`config.mk`:
```
export PLATFORM = ihp-sg13g2
export DESIGN_NAME = port_extend_arbiter_flat
export DESIGN_NICKNAME = d
export VERILOG_FILES = /design/src/rtl/port_extend_arbiter_if.sv /design/src/rtl/port_extend_arbiter.sv /design/src/flat_wrapper.sv
export SDC_FILE = /design/constraint.sdc
export NUM_CORES = 1
export LEC_CHECK = 0
export BUFFER_PORTS_ARGS = -buffer_cell sg13g2_buf_2
export CORE_UTILIZATION = 51
export CTS_CLUSTER_SIZE = 5
export DETAILED_ROUTE_END_ITERATION = 16
export GPL_ROUTABILITY_DRIVEN = 0
export GPL_TIMING_DRIVEN = 1
export PLACE_DENSITY = 0.88
export SYNTH_ARGS = -nofsm -noshare
export SYNTH_HDL_FRONTEND = slang
export SYNTH_SLANG_ARGS = --single-unit
export TNS_END_PERCENT = 50
```
`constraint.sdc`:
```
create_clock -name clk -period 1.91 [get_ports clk]
set_clock_uncertainty 0.05 [all_clocks]
set_input_delay 0 -clock clk [delete_from_list [all_inputs] [get_ports clk]]
set_output_delay 0 -clock clk [all_outputs]
set_load 0.005 [all_outputs]
```
`src/rtl/port_extend_arbiter_if.sv`:
```
// Requester-side and consumer-side signals of the shared width-extension stage.
// slave is the arbiter's view, master the view of the surrounding requesters/consumer.
interface port_extend_arbiter_if #(
    parameter int NREQ  = 4,
    parameter int IN_W  = 3,
    parameter int OUT_W = 4
);
    localparam int LW  = $clog2(IN_W + 1);
    localparam int IDW = $clog2(NREQ);

    logic [NREQ-1:0]      req_valid;
    logic [NREQ-1:0]      req_ready;
    logic [NREQ*IN_W-1:0] req_data;
    logic [NREQ*LW-1:0]   req_len;
    logic [NREQ-1:0]      req_signed;
    logic                 out_valid;
    logic                 out_ready;
    logic [OUT_W-1:0]     out_data;
    logic [IDW-1:0]       out_id;
    logic [15:0]          grant_cnt;

    modport slave (
        input  req_valid, req_data, req_len, req_signed, out_ready,
        output req_ready, out_valid, out_data, out_id, grant_cnt
    );

    modport master (
        output req_valid, req_data, req_len, req_signed, out_ready,
        input  req_ready, out_valid, out_data, out_id, grant_cnt
    );
endinterface

```
`src/rtl/port_extend_arbiter.sv`:
```
// Round-robin shared sign/zero extension stage; result registered one cycle after accept.
// Backpressure: a held result (out_valid && !out_ready) blocks all req_ready.
module port_extend_arbiter #(
    parameter int NREQ  = 4,
    parameter int IN_W  = 3,
    parameter int OUT_W = 4
) (
    input logic                   clk,
    input logic                   rst,
    port_extend_arbiter_if.slave  bus
);
    localparam int LW  = $clog2(IN_W + 1);
    localparam int IDW = $clog2(NREQ);

    typedef enum logic {EMPTY = 1'b0, FULL = 1'b1} state_t;

    state_t           state;
    logic [IDW-1:0]   last_grant;
    logic [IDW-1:0]   out_id_q;
    logic [OUT_W-1:0] out_data_q;
    logic [15:0]      grant_cnt_q;

    logic             gnt_found;
    logic [IDW-1:0]   gnt_idx;
    int               cand;
    logic             accept;
    logic [NREQ-1:0]  ready;

    logic [IN_W-1:0]  sel_data;
    logic [LW-1:0]    sel_len;
    logic [LW-1:0]    len;
    logic             sel_signed;
    logic [OUT_W-1:0] data_w;
    logic [OUT_W-1:0] keep_mask;
    logic [OUT_W-1:0] shifted;
    logic             fill;
    logic [OUT_W-1:0] ext_data;

    // Search starts one past the last grant and wraps, so every requester gets a turn.
    always_comb begin
        gnt_found = 1'b0;
        gnt_idx   = '0;
        cand      = 0;
        for (int k = 1; k <= NREQ; k++) begin
            cand = (int'(last_grant) + k) % NREQ;
            if (!gnt_found && bus.req_valid[cand[IDW-1:0]]) begin
                gnt_found = 1'b1;
                gnt_idx   = cand[IDW-1:0];
            end
        end
    end

    assign accept = !rst && ((state == EMPTY) || bus.out_ready) && gnt_found;

    always_comb begin
        ready = '0;
        if (accept) begin
            ready[gnt_idx] = 1'b1;
        end
    end

    assign sel_data   = bus.req_data[int'(gnt_idx)*IN_W +: IN_W];
    assign sel_len    = bus.req_len[int'(gnt_idx)*LW +: LW];
    assign sel_signed = bus.req_signed[gnt_idx];

    // Lengths beyond the source width mean "use the whole source".
    assign len       = (sel_len > LW'(IN_W)) ? LW'(IN_W) : sel_len;
    assign data_w    = OUT_W'(sel_data);
    assign keep_mask = (OUT_W'(1) << len) - OUT_W'(1);
    assign shifted   = data_w >> (len - LW'(1));
    assign fill      = sel_signed && (len != '0) && shifted[0];
    assign ext_data  = (data_w & keep_mask) | (fill ? ~keep_mask : '0);

    always_ff @(posedge clk) begin
        if (rst) begin
            state       <= EMPTY;
            out_data_q  <= '0;
            out_id_q    <= '0;
            grant_cnt_q <= '0;
            last_grant  <= IDW'(NREQ - 1);
        end else begin
            case (state)
                EMPTY: begin
                    if (accept) begin
                        state <= FULL;
                    end
                end
                FULL: begin
                    if (bus.out_ready && !accept) begin
                        state <= EMPTY;
                    end
                end
                default: state <= EMPTY;
            endcase
            if (accept) begin
                out_data_q  <= ext_data;
                out_id_q    <= gnt_idx;
                last_grant  <= gnt_idx;
                grant_cnt_q <= grant_cnt_q + 16'd1;
            end
        end
    end

    assign bus.req_ready = ready;
    assign bus.out_valid = (state == FULL);
    assign bus.out_data  = out_data_q;
    assign bus.out_id    = out_id_q;
    assign bus.grant_cnt = grant_cnt_q;
endmodule

```
`src/flat_wrapper.sv`:
```
// flat-port wrapper written by rule: the top's interface ports become plain ports
module port_extend_arbiter_flat 
#(
    parameter int NREQ  = 4,
    parameter int IN_W  = 3,
    parameter int OUT_W = 4
)
  (clk, rst, bus_req_valid, bus_req_data, bus_req_len, bus_req_signed, bus_out_ready, bus_req_ready, bus_out_valid, bus_out_data, bus_out_id, bus_grant_cnt);
  port_extend_arbiter_if #(.NREQ(NREQ), .IN_W(IN_W), .OUT_W(OUT_W)) bus_i ();
  input logic clk;
  input logic rst;
  input wire logic [$bits(bus_i.req_valid)-1:0] bus_req_valid;
  input wire logic [$bits(bus_i.req_data)-1:0] bus_req_data;
  input wire logic [$bits(bus_i.req_len)-1:0] bus_req_len;
  input wire logic [$bits(bus_i.req_signed)-1:0] bus_req_signed;
  input wire logic [$bits(bus_i.out_ready)-1:0] bus_out_ready;
  output wire logic [$bits(bus_i.req_ready)-1:0] bus_req_ready;
  output wire logic [$bits(bus_i.out_valid)-1:0] bus_out_valid;
  output wire logic [$bits(bus_i.out_data)-1:0] bus_out_data;
  output wire logic [$bits(bus_i.out_id)-1:0] bus_out_id;
  output wire logic [$bits(bus_i.grant_cnt)-1:0] bus_grant_cnt;
  assign bus_i.req_valid = bus_req_valid;
  assign bus_i.req_data = bus_req_data;
  assign bus_i.req_len = bus_req_len;
  assign bus_i.req_signed = bus_req_signed;
  assign bus_i.out_ready = bus_out_ready;
  assign bus_req_ready = bus_i.req_ready;
  assign bus_out_valid = bus_i.out_valid;
  assign bus_out_data = bus_i.out_data;
  assign bus_out_id = bus_i.out_id;
  assign bus_grant_cnt = bus_i.grant_cnt;
  port_extend_arbiter #(.NREQ(NREQ), .IN_W(IN_W), .OUT_W(OUT_W)) u_core (.clk(clk), .rst(rst), .bus(bus_i));
endmodule
```
==> flow_summary.ini, run 1 <==
[timing]
finalSetupViolCount = 0
fin_crit_ns = 1.65
slew_viol_final = 0
finalHoldViolCount = 0
drv_fanout = 0
holdWs_ns = 0.0626
post-route-period-util = 0.863
fmax_mhz = 606
fin_tns_setup_ns = 0
tightest_slew_ns = 0.410
maxSlewHeadroom = 0.836
rsz0062_at_grt = no
setup_slack_ns = 0.261

[yosys]
synth-simple-area-share = 0.230
synth.area.top_cells = dfrbpq_1, mux4_1, xor2_1
yosys-mux-area-fraction = 0.101
synth_seq_cells = 25
netlist-cell-type-count = 29
synth_top_area_cell = dfrbpq_1
synth_most_common_cell = dfrbpq_1
synth_compound_area_frac = 0.0645
synth_top_area_share = 0.469
syn_area_per_cell_um2 = 17.9
synthXorXnorAreaFrac = 0.0889
synthFlopType = dfrbpq_1
synth_commonest_cells = dfrbpq_1, nor2_1, xor2_1, nand2_1, a21oi_1
ys_seq_area_frac = 0.469
syn_area_um2 = 2610
netlist_instances = 146
synth_comb_area_leader = simple AND/OR/NAND/NOR gates
synth_warnings = 1

[critical_path]
crit_start = u_core.bus.grant_cnt[0]
r2r_cells = 7
timing.rr.start = u_core.bus.grant_cnt[0]
critPathLaunchType = flop
reg2reg_to = u_core.bus.grant_cnt[15]
crit_path_end_kind = flop
required_ns = 1.93
reg2reg_slack_ns = 0.26
arrival_ns = 1.67
worstSetupPathType = flop to flop
critPathMaxFanout = 6
setup.worst_path.end = u_core.bus.grant_cnt[15]

[hold_path]
hold_class = input pin to flop

[grt]
grt_overflow_total = 0
first_global_vias = 1283
antenna_found_initial = 0
grt_first_pass_wirelength_mm = 8.43
grt_usage = 0.0698
grt_max_degree = 9

[cts]
postCtsSetupBuffers = 0
hold_buffers = 2
insertion_delay_ns = 0.20
cts-resized-gates = 0
clk_path_buf_depth = 2
numCtsBuffers = 5
cts_tree = built
cts.sinks = 25
clk_pin_slew_ns = 0.05
cts_max_level = 2
cts-root-buf = buf_4

[floorplan]
num_rows = 18
coreArea_um2 = 4830
boundaryPins = 58
die_h_um = 107
die_x_um = 107
start_util = 0.541
taps = 0
die-area_um2 = 11400

[detailed_routing]
drt_iter0_markers = 104
vias = 1236
vias_per_cell = 5.24
detail-route-antenna-nets = 0
firstDrtPassIters = 4
wl_mm = 5.40
wl_per_cell_um = 22.9
drc = 0

[placed_design]
preCtsSetupSlack_ns = 0.270
dpl.hpwl_mm = 4.44
io_buffers = 57

[power_and_ir_drop]
powerDensity_nw_per_um2 = 345
peakVddDrop_uv = 2160
leakage_nw = 109

[run]
max_cap_violations = 0

[cells_and_area]
nNetsFinal = 266
drive_gt1_frac = 0.275
syn2layout_area_growth_pct = 29.6
antenna_cells = 0

[run_status]
outcome = finished, final reports clean
==> power breakdown <==
part / switching (mW) / internal [mW] / total, mW
sequential: 0.0125 / 0.736 / 0.748
combinational: 0.0924 / 0.115 / 0.207
clock: 0.112 / 0.101 / 0.214
total: 0.217 / 0.952 / 1.17
==> cell families after synthesis <==
family,after synthesis
and+or+nand+nor,67
DFF,25
AOI/OAI and AO/OA,18
xor gates and xnor gates,16
buffers and inverters,11
muxes,8
other,1
==> layout by cell type (no fill, tap or decap), drive strengths merged <==
| master | synthesis | routed |
|---|---|---|
| nand2b | 2 | 2 |
| and3 | 1 | 1 |
| nor4 | 2 | 2 |
| o21ai | 5 | 5 |
| mux2 | 2 | 2 |
| dlygate4sd3 | 0 | 2 |
| nand4 | 5 | 5 |
| mux4 | 6 | 6 |
| inv | 3 | 6 |
| buf | 8 | 69 |
| or3 | 2 | 2 |
| dfrbpq | 25 | 25 |
| nor2 | 23 | 23 |
| a21oi | 10 | 10 |
| nand3b | 2 | 2 |
| nand2 | 11 | 11 |
| nand3 | 4 | 4 |
| and4 | 2 | 2 |
| nor2b | 5 | 5 |
| or2 | 2 | 2 |
| a22oi | 3 | 3 |
| and2 | 3 | 3 |
| xor2 | 12 | 12 |
| xnor2 | 4 | 4 |
| tiehi | 1 | 25 |
| nor3 | 3 | 3 |
==> layer usage <==
layer   wire length, um  global-route usage
Metal5                0                   0
Metal4               64                   0
Metal3             2480               0.105
Metal2             2860               0.184
==> stage by stage <==
step	util	area [um^2]	power (mW)	std cells
CTS	0.700	3390	1.18	236
global route	0.700	3390	1.21	236
detailed placement	0.675	3260	0.962	226
finish	0.700	3390	1.17	236
global placement	0.675	3260	0.956	226
floorplan	-	2790	0.900	170
==> final cells by class <==
cell class,count,area (um^2)
clock buffer,5,72.6
multi-input combinational,109,1270
timing repair buffer,66,608
inverter,3,16.3
tie,25,181
sequential,25,1220
clock inverter,3,16.3
fill,227,1450
==> worst max-delay path, stage by stage, from the launching register on <==
cell      delay [ns]
dfrbpq_1        0.25
nand4_1         0.15
nor4_2          0.21
and4_2          0.26
and4_1          0.25
nand4_1         0.16
xor2_1          0.13
nor2_1          0.06
==> how the worst min path moves through the flow <==
| stage | from | endpoint | cells after the start |
|---|---|---|---|
| final | bus_req_valid[2] | u_core.bus.out_valid | 3 |
| after global routing | bus_req_valid[2] | u_core.bus.out_valid | 3 |
| after CTS | bus_req_valid[2] | u_core.bus.out_valid | 3 |
| after detailed placement | rst | u_core.bus.grant_cnt[5] | 2 |
| after global placement | rst | u_core.bus.grant_cnt[6] | 2 |
| after floorplan | rst | u_core.bus.out_id[0] | 2 |
==> sequential cells by signal (all words and copies together), names as in the netlist <==
signal                flops
u_core.last_grant         2
u_core.bus.grant_cnt     16
u_core.bus.out_valid      1
u_core.bus.out_id         2
u_core.bus.out_data       4
Note: power is estimated with default switching activity, not from simulation.
==> inputs of run 2 (changes only) <==
--- a/config.mk
+++ b/config.mk
@@ -11,7 +11,7 @@
 export DETAILED_ROUTE_END_ITERATION = 16
 export GPL_ROUTABILITY_DRIVEN = 0
 export GPL_TIMING_DRIVEN = 1
-export PLACE_DENSITY = 0.88
+export PLACE_DENSITY = 0.82
 export SYNTH_ARGS = -nofsm -noshare
 export SYNTH_HDL_FRONTEND = slang
 export SYNTH_SLANG_ARGS = --single-unit
==> run 2 against run 1 <==
  * Total power grew 0.16%
  * Critical path depth is the same
  * Clock-buffer cell count is the same
  * Critical endpoint is now u_core.bus.out_data[1]
  * Largest power group unchanged
==> flow_summary.ini, run 2 (synthesized netlist as in run 1, its figures left out) <==
[power_and_ir_drop]
p_int_uw = 951
p_clk_frac = 0.186
power_mw = 1.17
switching_share = 0.188
seqPwrFrac = 0.638
peakVddDrop_uv = 2630
leakage_nw = 109
powerDensity_nw_per_um2 = 346
p_sw_uw = 221
power_frac_comb = 0.176

[timing]
finalSetupViolCount = 0
finalHoldViolCount = 0
drv_fanout = 0
slew_viol_final = 0
holdWs_ns = 0.0623
rsz0062_at_grt = no
fin_tns_setup_ns = 0
post-route-period-util = 0.899
fmax_mhz = 583
tightest_slew_ns = 0.523
fin_crit_ns = 1.72
maxSlewHeadroom = 0.792

[cells_and_area]
syn2layout_area_growth_pct = 29.6
nNetsFinal = 267
mostFrequentLayoutCell = buf_2
largest_register_ffs = 16
seq_area_um2 = 1220
final_cell_mix = buf_2, dfrbpq_1, tiehi
antenna_cells = 0
drive_gt1_frac = 0.270
multi_input_area_um2 = 1270
num-fill-cells = 238

[cts]
cts.sinks = 25
cts-resized-gates = 0
insertion_delay_ns = 0.19
numCtsBuffers = 5
clk_path_buf_depth = 2
cts_tree = built
clk_pin_slew_ns = 0.05
cts-root-buf = buf_4
cts_max_level = 2

[grt]
grt_first_pass_wirelength_mm = 8.60
antenna_found_initial = 0
grt_overflow_total = 0
grt_usage = 0.0704
grt_max_degree = 9
first_global_vias = 1333

[critical_path]
critPathMaxFanout = 7
reg2reg_slack_ns = 0.19
setup.worst_path.end = u_core.bus.out_data[1]
arrival_ns = 1.73
timing.rr.start = u_core.last_grant[1]
r2r_cells = 7
crit_path_end_kind = flop
worstSetupPathType = flop to flop
critPathLaunchType = flop
reg2reg_to = u_core.bus.out_data[1]
crit_start = u_core.last_grant[1]
required_ns = 1.93

[placed_design]
io_buffers = 57
dpl.hpwl_mm = 4.44

[detailed_routing]
detail-route-antenna-nets = 0
vias = 1296
wl_mm = 5.40
vias_per_cell = 5.47
drc = 0
firstDrtPassIters = 4
wl_per_cell_um = 22.8
drt_iter0_markers = 62

[floorplan]
start_util = 0.541
die_x_um = 107
boundaryPins = 58
taps = 0
num_rows = 18
die_h_um = 107
coreArea_um2 = 4830
die-area_um2 = 11400

[run]
max_cap_violations = 0

[hold_path]
hold_class = input pin to flop
worst_hold_startpoint = bus_req_valid[2]

[run_status]
outcome = finished, final reports clean
-- run 2: cell types whose count changed in the layout (fill, tap and decap cells not counted) --
| cell | previous run | this run |
|---|---|---|
| buf_4 | 6 | 5 |
| buf_1 | 6 | 8 |
-- run 2: area by class of cell --
type | count | share of cell area
Multi-Input combinational cell | 109 | 0.374
Sequential cell | 25 | 0.362
Timing Repair Buffer | 67 | 0.180
Tie cell | 25 | 0.0536
Clock buffer | 5 | 0.0214
Clock inverter | 3 | 0.00482
Inverter | 3 | 0.00482
-- run 2: how the worst min path moves through the flow --
stage,end,slack [ns],cells past startpoint
after floorplan,u_core.bus.out_id[0],0.11,2
after CTS,u_core.bus.out_valid,0.06,3
after detailed placement,bus_out_valid,0.19,1
after global placement,bus_out_valid,0.18,1
final,u_core.bus.out_valid,0.06,3
after global routing,u_core.bus.out_valid,0.09,3
-- run 2: critical path: stages, from the launching register on --
cell	delay, ns
dfrbpq_1	0.23
nand2_1	0.05
a21oi_1	0.06
o21ai_1	0.42
mux4_1	0.42
nand3b_1	0.17
or2_1	0.13
a21oi_1	0.06
-- run 2: power by group through the flow --
stage	clock network, mW	registers (mW)	logic [mW]
floorplan	0	0.755	0.144
global placement	0	0.756	0.196
detailed placement	0	0.758	0.202
CTS	0.224	0.748	0.205
global route	0.244	0.749	0.224
finish	0.218	0.747	0.206
-- run 2: metal layers --
layer   track usage  wire, um
Metal2        0.176      2740
Metal3        0.113      2530
Metal4     0.000434       118
Metal5            0         0
-- run 2: repair_timing --
item | in CTS | in global routing
setup endpoints to repair | 0 | 0
hold endpoints to repair | 2 | 0
setup buffers | 0 | 0
hold buffers | 2 | 0
-- run 2: per-stage QoR --
step / util / cell area, um^2 / worst slack (ns) / instances
6_report: 0.700 / 3390 / 0.194 / 237
5_1_grt: 0.700 / 3390 / 0.0551 / 237
4_1_cts: 0.700 / 3390 / 0.203 / 237
3_5_place_dp: 0.675 / 3260 / 0.226 / 227
3_3_place_gp: 0.675 / 3260 / 0.306 / 227
2_1_floorplan: - / 2790 / 0.439 / 170
==> inputs of run 3 (changes only) <==
--- a/config.mk
+++ b/config.mk
@@ -6,12 +6,12 @@
 export NUM_CORES = 1
 export LEC_CHECK = 0
 export BUFFER_PORTS_ARGS = -buffer_cell sg13g2_buf_2
-export CORE_UTILIZATION = 51
+export CORE_UTILIZATION = 40
 export CTS_CLUSTER_SIZE = 5
 export DETAILED_ROUTE_END_ITERATION = 16
 export GPL_ROUTABILITY_DRIVEN = 0
 export GPL_TIMING_DRIVEN = 1
-export PLACE_DENSITY = 0.82
+export PLACE_DENSITY = 0.66
 export SYNTH_ARGS = -nofsm -noshare
 export SYNTH_HDL_FRONTEND = slang
 export SYNTH_SLANG_ARGS = --single-unit
==> run 3 against run 2 <==
  * Sequential share of layout area is 0.25 points higher
  * Clock-buffer cell count is the same
  * Utilization decreased by 17 points
  * First-iteration DRC count fell by 61%
  * Setup slack better by 0.14 ns
  * Cell area shrank 0.70%
  * Global-route usage fell by 1.8 points
  * Critical path depth unchanged
  * Critical endpoint is now u_core.bus.grant_cnt[14]
  * Largest power group unchanged
==> flow_summary.ini, run 3 (synthesized netlist as in run 1, its figures left out) <==
[detailed_routing]
wl_per_cell_um = 21.1
wl_mm = 4.97
drt_iter0_markers = 24
detail-route-antenna-nets = 0
vias = 1179
vias_per_cell = 5.02
firstDrtPassIters = 4
drc = 0

[cells_and_area]
largest_register_ffs = 16
drive_gt1_frac = 0.272
nNetsFinal = 265
final_cell_mix = buf_2, dfrbpq_1, tiehi
syn2layout_area_growth_pct = 28.7
antenna_cells = 0
mostFrequentLayoutCell = buf_2

[timing]
rsz0062_at_grt = no
post-route-period-util = 0.825
fmax_mhz = 635
maxSlewHeadroom = 0.806
fin_tns_setup_ns = 0
tightest_slew_ns = 0.485
fin_crit_ns = 1.58
setup_slack_ns = 0.334
slew_viol_final = 0
finalHoldViolCount = 0
finalSetupViolCount = 0
drv_fanout = 0

[run]
max_cap_violations = 0

[critical_path]
reg2reg_to = u_core.bus.grant_cnt[14]
reg2reg_slack_ns = 0.33
required_ns = 1.93
critPathLaunchType = flop
arrival_ns = 1.60
crit_path_end_kind = flop
r2r_cells = 7
worstSetupPathType = flop to flop
timing.rr.start = u_core.bus.grant_cnt[0]
critPathMaxFanout = 6

[grt]
first_global_vias = 1269
grt_first_pass_wirelength_mm = 7.93
grt_max_degree = 9
grt_usage = 0.0522
antenna_found_initial = 0
grt_overflow_total = 0

[floorplan]
boundaryPins = 58
num_rows = 21
die_h_um = 116
start_util = 0.411
coreArea_um2 = 6360
taps = 0
die_x_um = 116
die-area_um2 = 13400

[cts]
numCtsBuffers = 5
insertion_delay_ns = 0.19
cts_tree = built
clk_pin_slew_ns = 0.05
cts.sinks = 25
cts-root-buf = buf_4
postCtsSetupBuffers = 0
clk_path_buf_depth = 2
cts_max_level = 2

[hold_path]
min_path_cells = 4
worst_hold_startpoint = bus_out_ready
holdPathEnd = u_core.bus.out_valid
hold_class = input pin to flop

[placed_design]
preCtsSetupSlack_ns = 0.350
dpl.hpwl_mm = 4.01
io_buffers = 57

[power_and_ir_drop]
peakVddDrop_uv = 1650
powerDensity_nw_per_um2 = 346
leakage_nw = 202

[run_status]
outcome = finished, final reports clean
[run 3: per-stage QoR]
| step | cell area [um^2] | instances | hold slack, ns | total power [mW] | util |
|---|---|---|---|---|---|
| after floorplan | 2790 | 170 | 0.107 | 0.900 | - |
| after global placement | 3260 | 226 | 0.143 | 0.957 | 0.512 |
| after detailed placement | 3260 | 226 | 0.149 | 0.959 | 0.512 |
| after CTS | 3360 | 235 | 0.00713 | 1.17 | 0.528 |
| after global routing | 3360 | 235 | 0.0316 | 1.21 | 0.528 |
| final | 3360 | 235 | 0.0141 | 1.16 | 0.528 |
[run 3: power by group]
group          internal [mW]  switching, mW  total (mW)
logic                  0.112         0.0900       0.202
registers              0.736         0.0118       0.747
clock network          0.102          0.113       0.214
total                  0.949          0.214        1.16
[run 3: cell type report]
cell class / count / area, um^2
Clock buffer: 5 / 72.6
Inverter: 3 / 16.3
Fill cell: 373 / 3000
Timing Repair Buffer: 65 / 584
Clock inverter: 3 / 16.3
Tie cell: 25 / 181
Sequential cell: 25 / 1220
Multi-Input combinational cell: 109 / 1270
[run 3: metal layers]
| layer | wire, um | vias up | GRT usage |
|---|---|---|---|
| Metal5 | 0 | - | 0 |
| Metal4 | 11 | 0 | 0 |
| Metal3 | 2490 | 4 | 0.0901 |
| Metal2 | 2460 | 491 | 0.123 |
| Metal1 | - | 684 | - |
[run 3: what timing repair did]
item | CTS | global route
endpoints found under the hold margin | 3 | 0
hold buffers | 1 | 0
gates resized for setup | 0 | 0
[run 3: worst max path at each step]
stage	from	endpoint	slack, ns	depth (start not counted)
floorplan	u_core.bus.grant_cnt[1]	u_core.bus.grant_cnt[14]	0.44	8
global placement	u_core.bus.grant_cnt[3]	u_core.bus.grant_cnt[15]	0.37	7
detailed placement	u_core.bus.grant_cnt[0]	u_core.bus.grant_cnt[14]	0.35	7
CTS	u_core.bus.grant_cnt[0]	u_core.bus.grant_cnt[14]	0.33	7
global route	u_core.bus.grant_cnt[0]	u_core.bus.grant_cnt[14]	0.20	7
finish	u_core.bus.grant_cnt[0]	u_core.bus.grant_cnt[14]	0.33	7
[run 3: worst max-delay path, cell delays in order (launching register included)]
cell and delay, ns:
dfrbpq_1 0.24, nand4_1 0.14, nor4_2 0.19, and4_2 0.26, and4_1 0.25, nand4_1 0.15, xor2_1 0.12, nor2_1 0.05
